`config.mk`:
```
export PLATFORM = ihp-sg13g2
export DESIGN_NAME = ulpb_lc_rx_ctrl_flat
export DESIGN_NICKNAME = d
export VERILOG_FILES = /design/src/rtl/ulpb_lc_rx_ctrl_pkg.sv /design/src/rtl/ulpb_lc_rx_ctrl_if.sv /design/src/rtl/ulpb_lc_rx_fifo.sv /design/src/rtl/ulpb_lc_rx_ctrl.sv /design/src/flat_wrapper.sv
export SDC_FILE = /design/constraint.sdc
export NUM_CORES = 1
export LEC_CHECK = 0
export ABC_AREA = 1
export BUFFER_PORTS_ARGS = -buffer_cell sg13g2_buf_2
export CAP_MARGIN = 20
export CORE_MARGIN = 18
export CORE_UTILIZATION = 55
export DETAILED_ROUTE_END_ITERATION = 7
export PLACE_DENSITY = 0.89
export SLEW_MARGIN = 30
export SYNTH_ARGS = -nofsm -noshare
export SYNTH_HDL_FRONTEND = slang
export SYNTH_HIERARCHICAL = 1
export SYNTH_SLANG_ARGS = --single-unit
```
`constraint.sdc`:
```
create_clock -name CLKIN -period 2.7 [get_ports CLKIN]
set_input_delay 0.54 -clock CLKIN [delete_from_list [all_inputs] [get_ports CLKIN]]
set_output_delay 0.54 -clock CLKIN [all_outputs]
set_load 0.1 [all_outputs]
```
`src/rtl/ulpb_lc_rx_ctrl_pkg.sv`:
```
// Shared widths, FSM encoding and helpers for the ULPB layer-controller RX path.
package ulpb_lc_rx_ctrl_pkg;

  localparam int unsigned ADDR_WIDTH        = 8;
  localparam int unsigned DATA_WIDTH        = 32;
  localparam int unsigned LC_REG_ADDR_WIDTH = 8;
  localparam int unsigned LC_REG_DATA_WIDTH = 24;
  localparam int unsigned LC_FUNC_WIDTH     = 4;
  localparam int unsigned CNT_WIDTH         = 8;

  // StAckHold returns to idle; StDiscAck returns to idle or keeps discarding.
  typedef enum logic [1:0] {
    StIdle,
    StAckHold,
    StDiscard,
    StDiscAck
  } rx_state_e;

  // Saturating increment for the statistics counters.
  function automatic logic [CNT_WIDTH-1:0] sat_inc(input logic [CNT_WIDTH-1:0] v);
    return (v == '1) ? v : v + CNT_WIDTH'(1);
  endfunction

endpackage

```
`src/rtl/ulpb_lc_rx_ctrl_if.sv`:
```
// Wrapper-side RX handshake, register-file write port and status outputs.
interface ulpb_lc_rx_ctrl_if;
  import ulpb_lc_rx_ctrl_pkg::*;

  logic [ADDR_WIDTH-1:0]        RX_ADDR;
  logic [DATA_WIDTH-1:0]        RX_DATA;
  logic                         RX_REQ;
  logic                         RX_PEND;
  logic                         RX_FAIL;
  logic                         RX_ACK;
  logic                         REG_WR_EN;
  logic [LC_REG_ADDR_WIDTH-1:0] REG_WR_ADDR;
  logic [LC_REG_DATA_WIDTH-1:0] REG_WR_DATA;
  logic                         REG_WR_READY;
  logic                         OVF;
  logic [CNT_WIDTH-1:0]         MSG_CNT;
  logic [CNT_WIDTH-1:0]         DROP_CNT;

  // Wrapper / register-file side.
  modport master (
    output RX_ADDR, RX_DATA, RX_REQ, RX_PEND, RX_FAIL, REG_WR_READY,
    input  RX_ACK, REG_WR_EN, REG_WR_ADDR, REG_WR_DATA, OVF, MSG_CNT, DROP_CNT
  );

  // Layer controller side.
  modport slave (
    input  RX_ADDR, RX_DATA, RX_REQ, RX_PEND, RX_FAIL, REG_WR_READY,
    output RX_ACK, REG_WR_EN, REG_WR_ADDR, REG_WR_DATA, OVF, MSG_CNT, DROP_CNT
  );

endinterface

```
`src/rtl/ulpb_lc_rx_fifo.sv`:
```
// Commit/rollback FIFO: words are pushed uncommitted, become visible to the
// reader only on commit, and vanish on rollback.
module ulpb_lc_rx_fifo #(
  parameter int unsigned DEPTH = 4,
  parameter int unsigned PTR_W = 2,
  parameter int unsigned WIDTH = 32
) (
  input  logic             clk,
  input  logic             rst,
  input  logic             push,
  input  logic [WIDTH-1:0] wdata,
  input  logic             commit,
  input  logic             rollback,
  input  logic             pop,
  output logic [WIDTH-1:0] rdata,
  output logic             full,
  output logic [PTR_W:0]   ucount,
  output logic [PTR_W:0]   ccount
);

  typedef logic [PTR_W:0] ptr_t;

  logic [WIDTH-1:0] mem [DEPTH];
  ptr_t wr_ptr_q, wr_ptr_d;
  ptr_t cm_ptr_q, cm_ptr_d;
  ptr_t rd_ptr_q, rd_ptr_d;

  assign ucount = wr_ptr_q - cm_ptr_q;
  assign ccount = cm_ptr_q - rd_ptr_q;
  assign full   = (wr_ptr_q[PTR_W] != rd_ptr_q[PTR_W]) &&
                  (wr_ptr_q[PTR_W-1:0] == rd_ptr_q[PTR_W-1:0]);
  assign rdata  = mem[rd_ptr_q[PTR_W-1:0]];

  // Pointer next-state; rollback overrides push, commit covers the word pushed this cycle.
  always_comb begin
    wr_ptr_d = wr_ptr_q;
    cm_ptr_d = cm_ptr_q;
    rd_ptr_d = rd_ptr_q;
    if (rollback) begin
      wr_ptr_d = cm_ptr_q;
    end else if (push) begin
      wr_ptr_d = wr_ptr_q + ptr_t'(1);
    end
    if (commit && !rollback) begin
      cm_ptr_d = wr_ptr_d;
    end
    if (pop) begin
      rd_ptr_d = rd_ptr_q + ptr_t'(1);
    end
  end

  // Pointer registers.
  always_ff @(posedge clk or posedge rst) begin
    if (rst) begin
      wr_ptr_q <= '0;
      cm_ptr_q <= '0;
      rd_ptr_q <= '0;
    end else begin
      wr_ptr_q <= wr_ptr_d;
      cm_ptr_q <= cm_ptr_d;
      rd_ptr_q <= rd_ptr_d;
    end
  end

  // Storage; contents are don't-care until committed, so no reset.
  always_ff @(posedge clk) begin
    if (push && !rollback) begin
      mem[wr_ptr_q[PTR_W-1:0]] <= wdata;
    end
  end

endmodule

```
`src/rtl/ulpb_lc_rx_ctrl.sv`:
```
// ULPB layer-controller RX path: acknowledges wrapper words, filters by
// function ID, buffers whole messages and drains them into the register file.
// Optional statistics counters are built when ULPB_LC_RX_STATS_EN is defined.
module ulpb_lc_rx_ctrl
  import ulpb_lc_rx_ctrl_pkg::*;
#(
  parameter logic [LC_FUNC_WIDTH-1:0] FUNC_ID = 4'h1,
  parameter int unsigned              DEPTH   = 4,
  parameter int unsigned              PTR_W   = 2
) (
  input  logic               CLKIN,
  input  logic               RESET,
  ulpb_lc_rx_ctrl_if.slave   bus
);

  typedef logic [PTR_W:0] ptr_t;

  rx_state_e state_q, state_d;
  logic      last_q, last_d;   // discard ends after the current ack
  logic      fail_q;
  logic      ovf_q;

  logic      rx_ack;
  logic      new_req, hit, fail_rise;
  logic      push, commit, rollback, set_ovf, drop;
  logic      wr_en;
  logic      full;
  ptr_t      ucount, ccount;
  logic [DATA_WIDTH-1:0] head;

  assign new_req   = bus.RX_REQ && !rx_ack;
  assign hit       = (bus.RX_ADDR[LC_FUNC_WIDTH-1:0] == FUNC_ID);
  assign fail_rise = bus.RX_FAIL && !fail_q;

  logic unused_addr_hi;
  assign unused_addr_hi = ^bus.RX_ADDR[ADDR_WIDTH-1:LC_FUNC_WIDTH];

  // FSM state register.
  always_ff @(posedge CLKIN or posedge RESET) begin
    if (RESET) begin
      state_q <= StIdle;
      last_q  <= 1'b0;
    end else begin
      state_q <= state_d;
      last_q  <= last_d;
    end
  end

  // FSM next state plus FIFO control; a failing bus wins over any new word.
  always_comb begin
    state_d  = state_q;
    last_d   = last_q;
    push     = 1'b0;
    commit   = 1'b0;
    rollback = 1'b0;
    set_ovf  = 1'b0;
    drop     = 1'b0;
    if (fail_rise) begin
      rollback = 1'b1;
      drop     = 1'b1;
    end
    unique case (state_q)
      StIdle: begin
        if (new_req) begin
          if (fail_rise) begin
            state_d = StDiscAck;
            last_d  = 1'b1;
          end else if (!hit) begin
            state_d = StDiscAck;
            last_d  = !bus.RX_PEND;
          end else if (ucount == ptr_t'(DEPTH)) begin
            // Message longer than the FIFO: discard everything already stored.
            rollback = 1'b1;
            set_ovf  = 1'b1;
            drop     = 1'b1;
            state_d  = StDiscAck;
            last_d   = !bus.RX_PEND;
          end else if (!full) begin
            push    = 1'b1;
            commit  = !bus.RX_PEND;
            state_d = StAckHold;
          end
          // Otherwise full with committed words: stall until the drain frees one.
        end
      end
      StAckHold: begin
        if (!bus.RX_REQ) begin
          state_d = StIdle;
        end
      end
      StDiscard: begin
        if (fail_rise) begin
          state_d = new_req ? StDiscAck : StIdle;
          last_d  = 1'b1;
        end else if (new_req) begin
          state_d = StDiscAck;
          last_d  = !bus.RX_PEND;
        end
      end
      StDiscAck: begin
        if (fail_rise) begin
          last_d = 1'b1;
        end
        if (!bus.RX_REQ) begin
          state_d = last_d ? StIdle : StDiscard;
        end
      end
      default: state_d = StIdle;
    endcase
  end

  // FSM outputs: acknowledge is purely state-decoded, so it drops with RESET.
  always_comb begin
    rx_ack = (state_q == StAckHold) || (state_q == StDiscAck);
  end

  // Fail edge detector and sticky overflow flag.
  always_ff @(posedge CLKIN or posedge RESET) begin
    if (RESET) begin
      fail_q <= 1'b0;
      ovf_q  <= 1'b0;
    end else begin
      fail_q <= bus.RX_FAIL;
      ovf_q  <= ovf_q | set_ovf;
    end
  end

  ulpb_lc_rx_fifo #(
    .DEPTH (DEPTH),
    .PTR_W (PTR_W),
    .WIDTH (DATA_WIDTH)
  ) u_fifo (
    .clk      (CLKIN),
    .rst      (RESET),
    .push     (push),
    .wdata    (bus.RX_DATA),
    .commit   (commit),
    .rollback (rollback),
    .pop      (wr_en),
    .rdata    (head),
    .full     (full),
    .ucount   (ucount),
    .ccount   (ccount)
  );

  // Drain one committed word per cycle whenever the register file is ready.
  always_comb begin
    wr_en = (ccount != '0) && bus.REG_WR_READY;
  end

  assign bus.RX_ACK      = rx_ack;
  assign bus.REG_WR_EN   = wr_en;
  assign bus.REG_WR_ADDR = wr_en ? head[DATA_WIDTH-1:LC_REG_DATA_WIDTH] : '0;
  assign bus.REG_WR_DATA = wr_en ? head[LC_REG_DATA_WIDTH-1:0] : '0;
  assign bus.OVF         = ovf_q;

`ifdef ULPB_LC_RX_STATS_EN
  logic [CNT_WIDTH-1:0] msg_cnt_q, drop_cnt_q;

  // Saturating committed / dropped message counters.
  always_ff @(posedge CLKIN or posedge RESET) begin
    if (RESET) begin
      msg_cnt_q  <= '0;
      drop_cnt_q <= '0;
    end else begin
      if (commit) msg_cnt_q <= sat_inc(msg_cnt_q);
      if (drop)   drop_cnt_q <= sat_inc(drop_cnt_q);
    end
  end

  assign bus.MSG_CNT  = msg_cnt_q;
  assign bus.DROP_CNT = drop_cnt_q;
`else
  logic unused_drop;
  assign unused_drop  = drop;
  assign bus.MSG_CNT  = '0;
  assign bus.DROP_CNT = '0;
`endif

endmodule
```
`src/flat_wrapper.sv`:
```
// flat-port wrapper written by rule: the top's interface ports become plain ports
module ulpb_lc_rx_ctrl_flat import ulpb_lc_rx_ctrl_pkg::*;
#(
  parameter logic [LC_FUNC_WIDTH-1:0] FUNC_ID = 4'h1,
  parameter int unsigned              DEPTH   = 4,
  parameter int unsigned              PTR_W   = 2
)
  (CLKIN, RESET, bus_RX_ADDR, bus_RX_DATA, bus_RX_REQ, bus_RX_PEND, bus_RX_FAIL, bus_REG_WR_READY, bus_RX_ACK, bus_REG_WR_EN, bus_REG_WR_ADDR, bus_REG_WR_DATA, bus_OVF, bus_MSG_CNT, bus_DROP_CNT);
  ulpb_lc_rx_ctrl_if bus_i ();
  input  logic CLKIN;
  input  logic RESET;
  input wire logic [$bits(bus_i.RX_ADDR)-1:0] bus_RX_ADDR;
  input wire logic [$bits(bus_i.RX_DATA)-1:0] bus_RX_DATA;
  input wire logic [$bits(bus_i.RX_REQ)-1:0] bus_RX_REQ;
  input wire logic [$bits(bus_i.RX_PEND)-1:0] bus_RX_PEND;
  input wire logic [$bits(bus_i.RX_FAIL)-1:0] bus_RX_FAIL;
  input wire logic [$bits(bus_i.REG_WR_READY)-1:0] bus_REG_WR_READY;
  output wire logic [$bits(bus_i.RX_ACK)-1:0] bus_RX_ACK;
  output wire logic [$bits(bus_i.REG_WR_EN)-1:0] bus_REG_WR_EN;
  output wire logic [$bits(bus_i.REG_WR_ADDR)-1:0] bus_REG_WR_ADDR;
  output wire logic [$bits(bus_i.REG_WR_DATA)-1:0] bus_REG_WR_DATA;
  output wire logic [$bits(bus_i.OVF)-1:0] bus_OVF;
  output wire logic [$bits(bus_i.MSG_CNT)-1:0] bus_MSG_CNT;
  output wire logic [$bits(bus_i.DROP_CNT)-1:0] bus_DROP_CNT;
  assign bus_i.RX_ADDR = bus_RX_ADDR;
  assign bus_i.RX_DATA = bus_RX_DATA;
  assign bus_i.RX_REQ = bus_RX_REQ;
  assign bus_i.RX_PEND = bus_RX_PEND;
  assign bus_i.RX_FAIL = bus_RX_FAIL;
  assign bus_i.REG_WR_READY = bus_REG_WR_READY;
  assign bus_RX_ACK = bus_i.RX_ACK;
  assign bus_REG_WR_EN = bus_i.REG_WR_EN;
  assign bus_REG_WR_ADDR = bus_i.REG_WR_ADDR;
  assign bus_REG_WR_DATA = bus_i.REG_WR_DATA;
  assign bus_OVF = bus_i.OVF;
  assign bus_MSG_CNT = bus_i.MSG_CNT;
  assign bus_DROP_CNT = bus_i.DROP_CNT;
  ulpb_lc_rx_ctrl #(.FUNC_ID(FUNC_ID), .DEPTH(DEPTH), .PTR_W(PTR_W)) u_core (.CLKIN(CLKIN), .RESET(RESET), .bus(bus_i));
endmodule
```
### Word-level counts from Yosys, hierarchy flattened

Memory sizes are Yosys's and may differ from the RTL's.
Index checks and enable logic that the tools add are counted.

* bits in latches: 0
* output and inout port bits: 51
* register bits after elaboration: 14
* memory bits (read-only): 0
* memories: 1
* logic and storage cells: 92
* memory bits (writable): 128

Memories
* u_core.u_fifo.mem: words 4, width 32, rd ports 1, clocked after Yosys merged registers in 0, write ports 1, line ulpb_lc_rx_fifo.sv:23 `logic [WIDTH-1:0] mem [DEPTH];`

* muxes and demuxes: 50
* div/mod/pow operators: 0
* reductions and logical operators: 16
* $add $sub $neg: 4
* bitwise logic cells: 1
* order comparisons: 0
* $mul: 0
* eq/ne operators: 13
* shift operators: 0

Operators with widths (count)
* 1-bit 2-to-1 mux: 33
* 24-bit 2-to-1 mux: 1
* 2-bit 2-to-1 mux: 11
* 8-bit 2-to-1 mux: 1
* 2-bit case mux with 4 select lines: 1
* 3-bit by 1-bit adder with 3-bit output, second input constant: 2
* 1-bit logical AND: 6
* 3-bit 2-to-1 mux: 2
* 3-bit nonzero test: 2
* 3-bit subtractor: 2
* 5-bit != test, second input constant: 1
* 5-bit AND reduction: 1
* 2-bit equality test, second input constant: 2
* 4-bit by 1-bit equality test with 1-bit output, second input constant: 1
* 1-bit zero test: 4
* 2-bit != test, second input constant: 2
* 4-bit != test, second input constant: 1
* 4-bit AND reduction: 1
* 3-bit equality test, second input constant: 1
* 3-bit by 1-bit != test with 1-bit output, second input constant: 1
* 1-bit case mux with 3 select lines: 1
* 2-bit by 1-bit equality test with 1-bit output, second input constant: 1
* 2-bit equality test: 1
* 2-bit zero test: 1
* other kinds (4): 4

### Depth between registers and ports, before layout

Gate-level depths: netlist of run 1.

* depth in word-level cells: 12
* mapped depth: 15

### Cells and area by module

The synthesis of run 1 kept the hierarchy.

Modules (own cells, without submodules)
* ulpb_lc_rx_fifo: cells an instance 671, times used 1, area an instance 11429.5 um^2, sequential area each 6711.5 um^2
* ulpb_lc_rx_ctrl: cells an instance 113, times used 1, area an instance 1184.8 um^2, sequential area each 244.9 um^2

### Worst setup path after synthesis of run 1

Ideal clock, no wire load.

* path kind: register -> output
* from: register u_core.u_fifo.rd_ptr_q[0]
* to: output port bus_REG_WR_ADDR[0]
* arrival time: 2413 ps
* stages on the path, launching flop included: 9
* slack: -253 ps
* data required time: 2160 ps
* path through: dfrbpq_1 > buf_4 > buf_1 > xor2_1 > inv_1 > a21oi_1 > inv_1 > buf_2 > nor2b_1

* cells in the longest elaborated chain, start to end: 4
* elaborated cells on any way between the ends: 5

Ends and longest elaborated chain
* start, declared: line ulpb_lc_rx_fifo.sv:26 `ptr_t rd_ptr_q, rd_ptr_d;`
* start signal, assigned: line ulpb_lc_rx_fifo.sv:61 `rd_ptr_q <= rd_ptr_d;`
* 3-bit subtractor: line ulpb_lc_rx_fifo.sv:29 `assign ccount = cm_ptr_q - rd_ptr_q;`
* named net u_core.ccount[0]: line ulpb_lc_rx_ctrl.sv:28 `ptr_t ucount, ccount;`
* 3-bit nonzero test: line ulpb_lc_rx_ctrl.sv:148 `wr_en = (ccount != '0) && bus.REG_WR_READY;`
* 1-bit logical AND: line ulpb_lc_rx_ctrl.sv:148
* named net bus_REG_WR_EN: line flat_wrapper.sv:19 `output wire logic [$bits(bus_i.REG_WR_EN)-1:0] bus_REG_WR_EN;`
* 8-bit 2-to-1 mux: line ulpb_lc_rx_ctrl.sv:153 `assign bus.REG_WR_ADDR = wr_en ? head[DATA_WIDTH-1:LC_REG_DATA_WIDTH] : '0;`
* end, declared: line flat_wrapper.sv:20 `output wire logic [$bits(bus_i.REG_WR_ADDR)-1:0] bus_REG_WR_ADDR;`

The timed path passes the listed nets, and every way through them passes these cells.

### Worst setup path after layout of run 1

* from: register u_core.u_fifo.rd_ptr_q[0]
* to: output port bus_REG_WR_DATA[19]

* elaborated cells on any way between the ends: 5

RTL lines
* memory 4 x 32 bit
* named net u_core.head[19]: line ulpb_lc_rx_ctrl.sv:29 `logic [DATA_WIDTH-1:0] head;`
* 24-bit 2-to-1 mux: line ulpb_lc_rx_ctrl.sv:154 `assign bus.REG_WR_DATA = wr_en ? head[LC_REG_DATA_WIDTH-1:0] : '0;`
* end, declared: line flat_wrapper.sv:21 `output wire logic [$bits(bus_i.REG_WR_DATA)-1:0] bus_REG_WR_DATA;`

The timed path passes the listed nets, and every way through them passes these cells.

==> results of run 1 <==
[per-layer routing]
layer / vias up / share of wire (%) / GRT usage [%]
Metal1: 3106 / - / -
Metal2: 2891 / 52 / 28.48
Metal3: 394 / 38 / 14.29
Metal4: 12 / 9.1 / 0.6784
Metal5: - / 0.22 / 0
[final cells by class]
type / count / area, um2 / area share, %
clock buffers: 49 / 1504 / 9.576
clock inverters: 14 / 76.20 / 0.4852
repair buffers: 149 / 1252 / 7.970
inverters: 57 / 335.7 / 2.137
multi-input cells: 518 / 4538 / 28.89
flip-flops and latches: 142 / 6956 / 44.29
tie cells: 144 / 1045 / 6.654
[flip-flops by register name (all words and copies together) (netlist names)]
register / cells
u_core/u_fifo/wr_ptr_q: 3
u_core/fail_q: 1
u_core/u_fifo/rd_ptr_q: 3
u_core/bus.OVF: 1
u_core/u_fifo/cm_ptr_q: 3
u_core/last_q: 1
u_core/u_fifo/mem: 128
u_core/state_q: 2
[worst max-delay path: cells and delay by family, from the launching register on]
kind | cells | cell delay, ps
flops | 1 | 180
buf+inv | 5 | 1050
compound gates | 2 | 240
simple gates | 1 | 120
[what timing repair did]
item                                    4_1_cts  5_1_grt
endpoints found under the hold margin         0        0
endpoints found under the setup margin        0        8
gates resized for setup                       0        6
setup buffers                                 0        0
[how the worst min path moves through the flow]
stage	start	to	slack, ps	cells after the start
floorplan	u_core/u_fifo/mem[1][10]$_DFFE_PP_	u_core/u_fifo/mem[1][10]$_DFFE_PP_	270	2
global placement	u_core/bus.OVF$_DFF_PP0_	u_core/bus.OVF$_DFF_PP0_	270	2
detailed placement	u_core/bus.OVF$_DFF_PP0_	u_core/bus.OVF$_DFF_PP0_	280	2
CTS	bus_RX_FAIL	u_core/fail_q$_DFF_PP0_	260	1
global route	bus_RX_FAIL	u_core/fail_q$_DFF_PP0_	240	1
finish	bus_RX_FAIL	u_core/fail_q$_DFF_PP0_	270	1
[metrics by stage]
stage	instance area (um2)	utilization [%]	power, mW	cells	setup slack (ps)
floorplan	13650	-	4.641	926	155.2
global placement	14100	63.26	4.956	1010	590.1
detailed placement	14100	63.26	5.010	1010	506.7
CTS	15680	70.35	7.610	1073	70.22
global route	15710	70.47	7.893	1073	12.90
finish	15710	70.47	7.627	1073	197.7
[power by group]
part           switching (mW)  internal, mW
sequential              0.125          3.19
combinational            1.26         0.500
clock                   0.784          1.77
total                    2.17          5.46
[logic make-up (layout without fill, tap and decap cells)]
kind of cell / after synthesis / after routing / share of synthesized area [%]
compound gates: 240 / 240 / 17.84
buf+inv: 122 / 269 / 8.817
flops: 142 / 142 / 55.15
xor+xnor: 15 / 15 / 1.726
simple gates: 263 / 263 / 16.35
other cells: 2 / 144 / 0.1151
[cell usage in the layout, fill, tap and decap left out, types with 9 or more instances in the layout]
cell,Yosys,routed
buf_8,8,33
buf_2,13,74
nor2b_1,35,35
xnor2_1,9,9
inv_1,48,61
tielo,1,16
dfrbpq_1,142,142
o21ai_1,198,198
a22oi_1,33,33
buf_1,23,70
buf_16,0,16
tiehi,1,128
nand2_1,155,155
nor2_1,43,43
==> results.cfg, run 1 <==
[place]
numPortBuffers = 76
place_congestion = 0.5163
hpwl_mm = 17.81

[worst_setup_path]
critical_path_peak_fanout = 8
cp.arrival_ps = 1960
critPathCapture = bus_REG_WR_DATA[19]
crit_path_start_kind = flop
worstSetupEndpointType = output pin
timing_worst_setup_path_type = flop to output pin
critPathMostFrequentCell = buf_1
worst_path_max_delay_cell = buf_1
reg2regPathDepth = 13
r2r_path_start = u_core/u_fifo/wr_ptr_q[0]$_DFF_PP0_
crit_required_ps = 2160
timing.rr.end = u_core/u_fifo/mem[3][29]$_DFFE_PP_
cp_slowest_stage_delay_ps = 240
critPathLaunch = u_core/u_fifo/rd_ptr_q[0]$_DFFE_PP0P_
ff2ff_setup_slack_ps = 580
crit_chain = buf_1 -> buf_1 -> buf_1 -> buf_1 -> o21ai_1 -> o21ai_1 -> nor2b_1 -> buf_2

[synthesis]
synth_seq_area_share_pct = 55.15
synth.largest_area_cell = dfrbpq_1
synth_top_cells_by_count = 198 x o21ai_1, 155 x nand2_1, 142 x dfrbpq_1
postSynthRegisterBits = 142
synth.area.top_cells = dfrbpq_1 55%, o21ai_1 14%, nand2_1 8.9%
syn-instance-count = 784
yosysWarnings = 5
syn_avg_cell_area_um2 = 16.09
synth.lib_cells_used.distinct = 28
dominant_synthesized_flop_cell = dfrbpq_1
post-synth-top-count-cell = o21ai_1
netlist.area_leader.share_pct = 55.15
synth.cell_area_um2 = 12620

[clock_tree]
cts_hold_repair.buffers = 0
clkSlewWorstSetupHoldPaths_ps = 20
clk_latency_ps = 360
clock-sinks = 142
cts_tree = done
cts-root-buf = buf_8
cts_inserted_buffers = 49
max_buffers_root_to_sink = 3
cts_htree_levels = 5

[pwr]
power_per_cell_area_nw_per_um2 = 485.6
vdd_ir_drop_max_mv = 7.008
p_leak_nw = 524.3

[final_layout]
final_layout_size_suffix_gt1_share_pct = 14.54
num_antenna_cells = 0
layout.filler_cells = 969
area.growth.synth_to_final_pct = 24.51
nNetsFinal = 1107

[sta]
final_critical_path_share_of_the_clock_period_pct = 92.68
finalSetupViolations = 0
fin_tns_setup_ps = 0
timing.final.max_slew_violations = 0
clock_skews_ps = 4.940
hold_viol = 0
shortest_period_the_worst_path_allows_ps = 2502
max_clock_freq_mhz = 399.6
worst_slew_margin_rel_pct = 85.67
hold_slack_ps = 274.7
transition_time_of_the_tightest_slew_check_pin_ps = 359.4
fanout_violations = 1
rsz0062_at_grt = no

[route]
post_drt_wl_per_cell_um = 25.50
drc = 0
detailedRoute.firstIterationViolations = 455
wirelength_mm = 27.36
amount_of_wire_on_metal4_after_detailed_routing_mm = 2.479
drt_pre_antenna_iters = 5
routed-via-count = 6403
detail-route-antenna-nets = 0
route.layer.metal2.wl_mm = 14.32
detail_route.vias_per_cell = 5.967
routed-wl-metal3_mm = 10.50

[floorplan]
die_height_um = 187.5
placementRows = 39
floorplan.die.width_um = 187.5
start_util_pct = 56.60
core_area_um2 = 22290
die_area_um2 = 35140
top_level_ports = 97
tap_cells = 0

[global_route]
grt_antenna_before_repair = 0
grt_max_degree = 17
grt-ovfl-total = 0
via_count_of_the_first_global_routing_pass = 6332
grt_pass1_wl_mm = 43.15
grt.total_usage_pct = 10.42

[hold_path]
worstHoldPathType = input port to flop

[outcome]
result_of_the_run = finished with violations
failing_checks = max-fanout violations

[run]
max_cap_check_violation_count = 0
No activity file was read; power rests on OpenSTA's default activity.
==> run 2: changes to the inputs <==
--- a/config.mk
+++ b/config.mk
@@ -7,11 +7,12 @@
 export LEC_CHECK = 0
 export ABC_AREA = 1
 export BUFFER_PORTS_ARGS = -buffer_cell sg13g2_buf_2
-export CAP_MARGIN = 20
+export CAP_MARGIN = 5
 export CORE_MARGIN = 18
 export CORE_UTILIZATION = 55
 export DETAILED_ROUTE_END_ITERATION = 7
 export PLACE_DENSITY = 0.89
+export RECOVER_POWER = 50
 export SLEW_MARGIN = 30
 export SYNTH_ARGS = -nofsm -noshare
 export SYNTH_HDL_FRONTEND = slang
==> constraint.sdc (replaced) <==
create_clock -name CLKIN -period 2.7 [get_ports CLKIN]
set_input_delay 0.405 -clock CLKIN [delete_from_list [all_inputs] [get_ports CLKIN]]
set_output_delay 0.405 -clock CLKIN [all_outputs]
set_load 0.1 [all_outputs]
==> results.cfg, run 2 (same netlist as run 1, synthesis figures left out) <==
[outcome]
result_of_the_run = finished with violations
failing_checks = max-fanout violations

[clock_tree]
cts_htree_levels = 5
cts-root-buf = buf_8
clock-sinks = 142
max_buffers_root_to_sink = 3
ctsResizeCount = 0
clk_latency_ps = 370
clkSlewWorstSetupHoldPaths_ps = 20
cts_tree = done
cts_setup_buffers = 0
cts_inserted_buffers = 49
cts_hold_repair.buffers = 0

[global_route]
grt_max_degree = 17
grt_antenna_before_repair = 0
grt-ovfl-total = 0
grt_pass1_wl_mm = 39.82
grt.total_usage_pct = 9.542
via_count_of_the_first_global_routing_pass = 6048

[sta]
max_clock_freq_mhz = 411.8
hold_viol = 0
timing.final.max_slew_violations = 0
hold_slack_ps = 146.4
rsz0062_at_grt = no
transition_time_of_the_tightest_slew_check_pin_ps = 429.7
fin_tns_setup_ps = 0
shortest_period_the_worst_path_allows_ps = 2428
fanout_violations = 1
clock_skews_ps = 4.578
final_critical_path_share_of_the_clock_period_pct = 89.93
worst_slew_margin_rel_pct = 82.86
finalSetupViolations = 0

[pwr]
vdd_ir_drop_max_mv = 6.450
internal_power_mw = 5.444
p_seq_share_pct = 43.9
p_sw_mw = 2.087
combPwrFrac_pct = 22.5
power.share.switching_pct = 27.71
pwr-share-clk_pct = 33.6
p_leak_nw = 531.2
power_per_cell_area_nw_per_um2 = 482.4

[place]
placed_cell_area_um2 = 14070
place_congestion = 0.5165
hpwl_mm = 17.77
numPortBuffers = 76

[final_layout]
design_area_um2 = 15610
layout.cells.most_common_list = 198 x o21ai_1, 157 x nand2_1, 142 x dfrbpq_1, 128 x tiehi, 73 x buf_2
layout_commonest_cell = o21ai_1
final_layout_size_suffix_gt1_share_pct = 13.48
area.growth.synth_to_final_pct = 23.77
num_antenna_cells = 0
nNetsFinal = 1102
largest_reg_flops = 128

[route]
detail_route.vias_per_cell = 5.661
routed-via-count = 6046
post_drt_wl_per_cell_um = 23.19
drc = 0
detail-route-antenna-nets = 0
wirelength_mm = 24.77
amount_of_wire_on_metal4_after_detailed_routing_mm = 1.387
routed-wl-metal3_mm = 9.904
detailedRoute.firstIterationViolations = 474
route.layer.metal2.wl_mm = 13.46
drt_pre_antenna_iters = 4

[worst_setup_path]
critPathLaunch = u_core/u_fifo/cm_ptr_q[0]$_DFFE_PP0P_
critical_path.n_buffers_inverters = 5
timing.rr.end = u_core/u_fifo/mem[1][17]$_DFFE_PP_
cp.arrival_ps = 2020
timing_worst_setup_path_type = flop to output pin
r2r_path_start = u_core/u_fifo/wr_ptr_q[1]$_DFF_PP0_
worst_path_max_delay_cell = buf_2
reg2regPathDepth = 14
critPathCapture = bus_REG_WR_DATA[22]
ff2ff_setup_slack_ps = 380
crit_path_start_kind = flop
crit_required_ps = 2300
worstSetupEndpointType = output pin
cp_slowest_stage_delay_ps = 250
critical_path_cell_count = 11
crit_chain = inv_1 -> nand2_1 -> a21oi_1 -> xnor2_1 -> nor2_1 -> a21oi_2 -> inv_1 -> buf_1 -> buf_1 -> nor2b_1 -> buf_2
critical_path_peak_fanout = 8
path_delay_family = buffers and inverters

[floorplan]
floorplan.die.width_um = 187.5
die_height_um = 187.5
core_area_um2 = 22290
tap_cells = 0
placementRows = 39
top_level_ports = 97
start_util_pct = 56.60
die_area_um2 = 35140

[hold_path]
worstHoldPathType = input port to flop
holdCritStartpoint = bus_RX_FAIL

[run]
max_cap_check_violation_count = 0
## run 2: through the flow
step / worst slack, ps / instances / total power [mW] / util [%]
final: 271.9 / 1068 / 7.532 / 70.05
after global routing: 109.0 / 1068 / 7.823 / 70.05
after CTS: 261.6 / 1068 / 7.546 / 70.19
after detailed placement: 572.6 / 1005 / 5.001 / 63.10
after global placement: 704.9 / 1005 / 4.964 / 63.10
after floorplan: 290.2 / 926 / 4.641 / -
## run 2: power by group through the flow
stage          clock, mW  combinational, mW  sequential [mW]
2_1_floorplan          0               1.33             3.31
3_3_place_gp           0               1.65             3.32
3_5_place_dp           0               1.67             3.33
4_1_cts             2.54               1.69             3.31
5_1_grt             2.66               1.84             3.33
6_report            2.53               1.69             3.31
## run 2: how the worst min path moves through the flow
stage,to,slack [ps],depth (start not counted)
floorplan,u_core/u_fifo/mem[1][10]$_DFFE_PP_,270,2
global placement,u_core/bus.OVF$_DFF_PP0_,270,2
detailed placement,u_core/bus.OVF$_DFF_PP0_,280,2
CTS,u_core/fail_q$_DFF_PP0_,110,1
global route,u_core/fail_q$_DFF_PP0_,120,1
finish,u_core/fail_q$_DFF_PP0_,150,1
## run 2: layer usage
metal	share of wire (%)	up-vias	GRT usage, %
Metal1	-	3103	-
Metal2	54	2710	25.93
Metal3	40	231	13.54
Metal4	5.6	2	0.2010
Metal5	0.081	-	0
## run 2: cell type report
type / instances / area [um2]
Clock buffer: 49 / 1504
Sequential cell: 142 / 6956
Multi-Input combinational cell: 518 / 4525
Inverter: 57 / 330.2
Fill cell: 977 / 6675
Tie cell: 144 / 1045
Timing Repair Buffer: 144 / 1178
Clock inverter: 14 / 76.20
## run 2: worst register-to-register path, stage by stage, from the launching register on
cell and delay, ps:
dfrbpq_1 220, inv_1 130, nor2_1 100, nand2b_1 100, xnor2_1 90, nor2_1 50, a21oi_1 110, nand2_1 100
nor3_2 180, nand2_1 150, inv_1 80, nand3_1 290, buf_1 250, buf_1 190, o21ai_1 130
==> run 3: changes to the inputs <==
--- a/config.mk
+++ b/config.mk
@@ -16,5 +16,4 @@
 export SLEW_MARGIN = 30
 export SYNTH_ARGS = -nofsm -noshare
 export SYNTH_HDL_FRONTEND = slang
-export SYNTH_HIERARCHICAL = 1
 export SYNTH_SLANG_ARGS = --single-unit
==> results.cfg, run 3 <==
[route]
detailedRoute.firstIterationViolations = 299
routed-via-count = 5680
drc = 0
post_drt_wl_per_cell_um = 22.79
detail-route-antenna-nets = 0
drt_pre_antenna_iters = 5
detail_route.vias_per_cell = 5.451
wirelength_mm = 23.75

[pwr]
power_per_cell_area_nw_per_um2 = 476.6
vdd_ir_drop_max_mv = 8.268
p_leak_nw = 519.5
total_power_mw = 7.362

[clock_tree]
clock-sinks = 142
cts_inserted_buffers = 49
clk_latency_ps = 360
ctsResizeCount = 0
cts_htree_levels = 5
cts_hold_repair.buffers = 0
cts-root-buf = buf_8
max_buffers_root_to_sink = 3
cts_tree = done
cts_setup_buffers = 0
clkSlewWorstSetupHoldPaths_ps = 30

[worst_setup_path]
crit_path_start_kind = flop
worstSetupEndpointType = output pin
path_delay_family = buffers and inverters
critical_path_peak_fanout = 8
cp.arrival_ps = 2020
critPathMostFrequentCell = buf_1
crit_required_ps = 2300
worst_path_max_delay_cell = buf_1
timing_worst_setup_path_type = flop to output pin
crit_chain = buf_1 -> nand2_1 -> inv_1 -> buf_1 -> buf_1 -> a22oi_1 -> a21oi_1 -> buf_2
cp_slowest_stage_delay_ps = 250
critical_path.n_buffers_inverters = 5

[synthesis]
synth_top_cells_by_count = 142 x dfrbpq_1, 140 x nand2_1, 134 x o21ai_1
dominant_synthesized_flop_cell = dfrbpq_1
synth.largest_area_cell = dfrbpq_1
synth.cell_area_um2 = 12450
synth.area.top_cells = dfrbpq_1 56%, o21ai_1 9.8%, nand2_1 8.2%
synth_seq_area_share_pct = 55.89
syn_avg_cell_area_um2 = 16.47
postSynthRegisterBits = 142
yosysWarnings = 1
synth.lib_cells_used.distinct = 27
syn-instance-count = 756
post-synth-top-count-cell = dfrbpq_1
netlist.area_leader.share_pct = 55.89

[global_route]
via_count_of_the_first_global_routing_pass = 5651
grt.total_usage_pct = 9.188
grt-ovfl-total = 0
grt_antenna_before_repair = 0
grt_max_degree = 17
grt_pass1_wl_mm = 36.94

[floorplan]
die_area_um2 = 34760
floorplan.die.width_um = 186.4
die_height_um = 186.4
top_level_ports = 97
start_util_pct = 56.39
core_area_um2 = 22080
placementRows = 39
tap_cells = 0

[sta]
rsz0062_at_grt = no
shortest_period_the_worst_path_allows_ps = 2429
final_critical_path_share_of_the_clock_period_pct = 89.95
fin_tns_setup_ps = 0
worst_slew_margin_rel_pct = 83.07
transition_time_of_the_tightest_slew_check_pin_ps = 424.5
finalSetupViolations = 0
clock_skews_ps = 4.490
timing.final.max_slew_violations = 0
max_clock_freq_mhz = 411.8
fanout_violations = 1
hold_viol = 0

[final_layout]
layout.cells.most_common_list = 142 x dfrbpq_1, 141 x nand2_1, 134 x o21ai_1, 128 x tiehi, 77 x buf_2
nNetsFinal = 1076
final-instance-count-excl-fill = 1042
final_layout_size_suffix_gt1_share_pct = 13.34
num_antenna_cells = 0
layout.filler_cells = 1008
layout_commonest_cell = dfrbpq_1
largest_reg_flops = 128
area.growth.synth_to_final_pct = 24.09
design_area_um2 = 15450

[place]
place_congestion = 0.4950
numPortBuffers = 76
hpwl_mm = 17.11
placed_cell_area_um2 = 13880
post-place-cells = 979

[outcome]
result_of_the_run = finished with violations
failing_checks = max-fanout violations

[run]
max_cap_check_violation_count = 0

[hold_path]
worstHoldPathType = input port to flop
-- run 3: changes by cell type after synthesis, sizes merged, moves of 12 or more --
cell / change
o21ai: -64
nand2b: +62
nor2: -37
nand3: +36
nor2b: -32
a21oi: +27
nand2: -12
-- run 3: per-stage QoR --
stage | setup WS (ps) | utilization [%] | hold slack, ps
finish | 271.4 | 69.97 | 140.7
detailed placement | 709.1 | 62.89 | 277.5
global placement | 730.9 | 62.89 | 274.4
floorplan | 901.7 | - | 264.6
CTS | 283.6 | 70.04 | 118.2
global route | 136.4 | 69.97 | 112.3
-- run 3: kinds of logic after synthesis --
logic type | Yosys count | synth area share, %
flops | 142 | 55.89
simple gates | 280 | 18.51
xor+xnor | 10 | 1.166
compound gates | 206 | 15.60
other cells | 2 | 0.1166
buf+inv | 116 | 8.717
-- run 3: worst paths after layout --
kind / from / endpoint / slack (ps) / cells past startpoint
hold / removal: bus_RX_FAIL / u_core.fail_q$_DFF_PP0_ / 140 / 1
setup reg to reg: u_core.u_fifo.rd_ptr_q[0]$_DFFE_PP0P_ / u_core.u_fifo.mem[2][4]$_DFFE_PP_ / 740 / 11
max in group asynchronous: RESET / u_core.u_fifo.rd_ptr_q[1]$_DFFE_PP0P_ / 2040 / 3
min in group asynchronous: RESET / u_core.u_fifo.cm_ptr_q[2]$_DFFE_PP0P_ / 380 / 2
setup / recovery: u_core.u_fifo.rd_ptr_q[0]$_DFFE_PP0P_ / bus_REG_WR_DATA[0] / 270 / 8
hold reg to reg: u_core.bus.OVF$_DFF_PP0_ / u_core.bus.OVF$_DFF_PP0_ / 280 / 1
-- run 3: cell type report --
cell class,count,area (um2),area share (%)
clock buffers,49,1504,9.737
tie cells,144,1045,6.765
multi-input cells,496,4385,28.39
flip-flops and latches,142,6956,45.03
inverters,49,266.7,1.727
clock inverters,14,76.20,0.4933
repair buffers,148,1214,7.858
-- run 3: where the power goes --
part	switching, mW	internal [mW]
registers	0.118	3.22
clock network	0.767	1.77
logic	1.09	0.404
total	1.97	5.39
-- run 3: metal layers --
| metal | routed length, um | global-route usage [%] |
|---|---|---|
| Metal5 | 19 | 0 |
| Metal4 | 853 | 0.2070 |
| Metal3 | 9636 | 13.33 |
| Metal2 | 13240 | 24.44 |
-- run 3: worst reg2reg max path, stage by stage, from the launching register on --
cell and delay (ps):
dfrbpq_1 210, buf_1 140, xnor2_1 100, nand3_1 80, nand2b_1 80, nor2_1 220, nand3_1 330, buf_1 230
buf_1 180, buf_1 160, nand2_1 50, o21ai_1 60
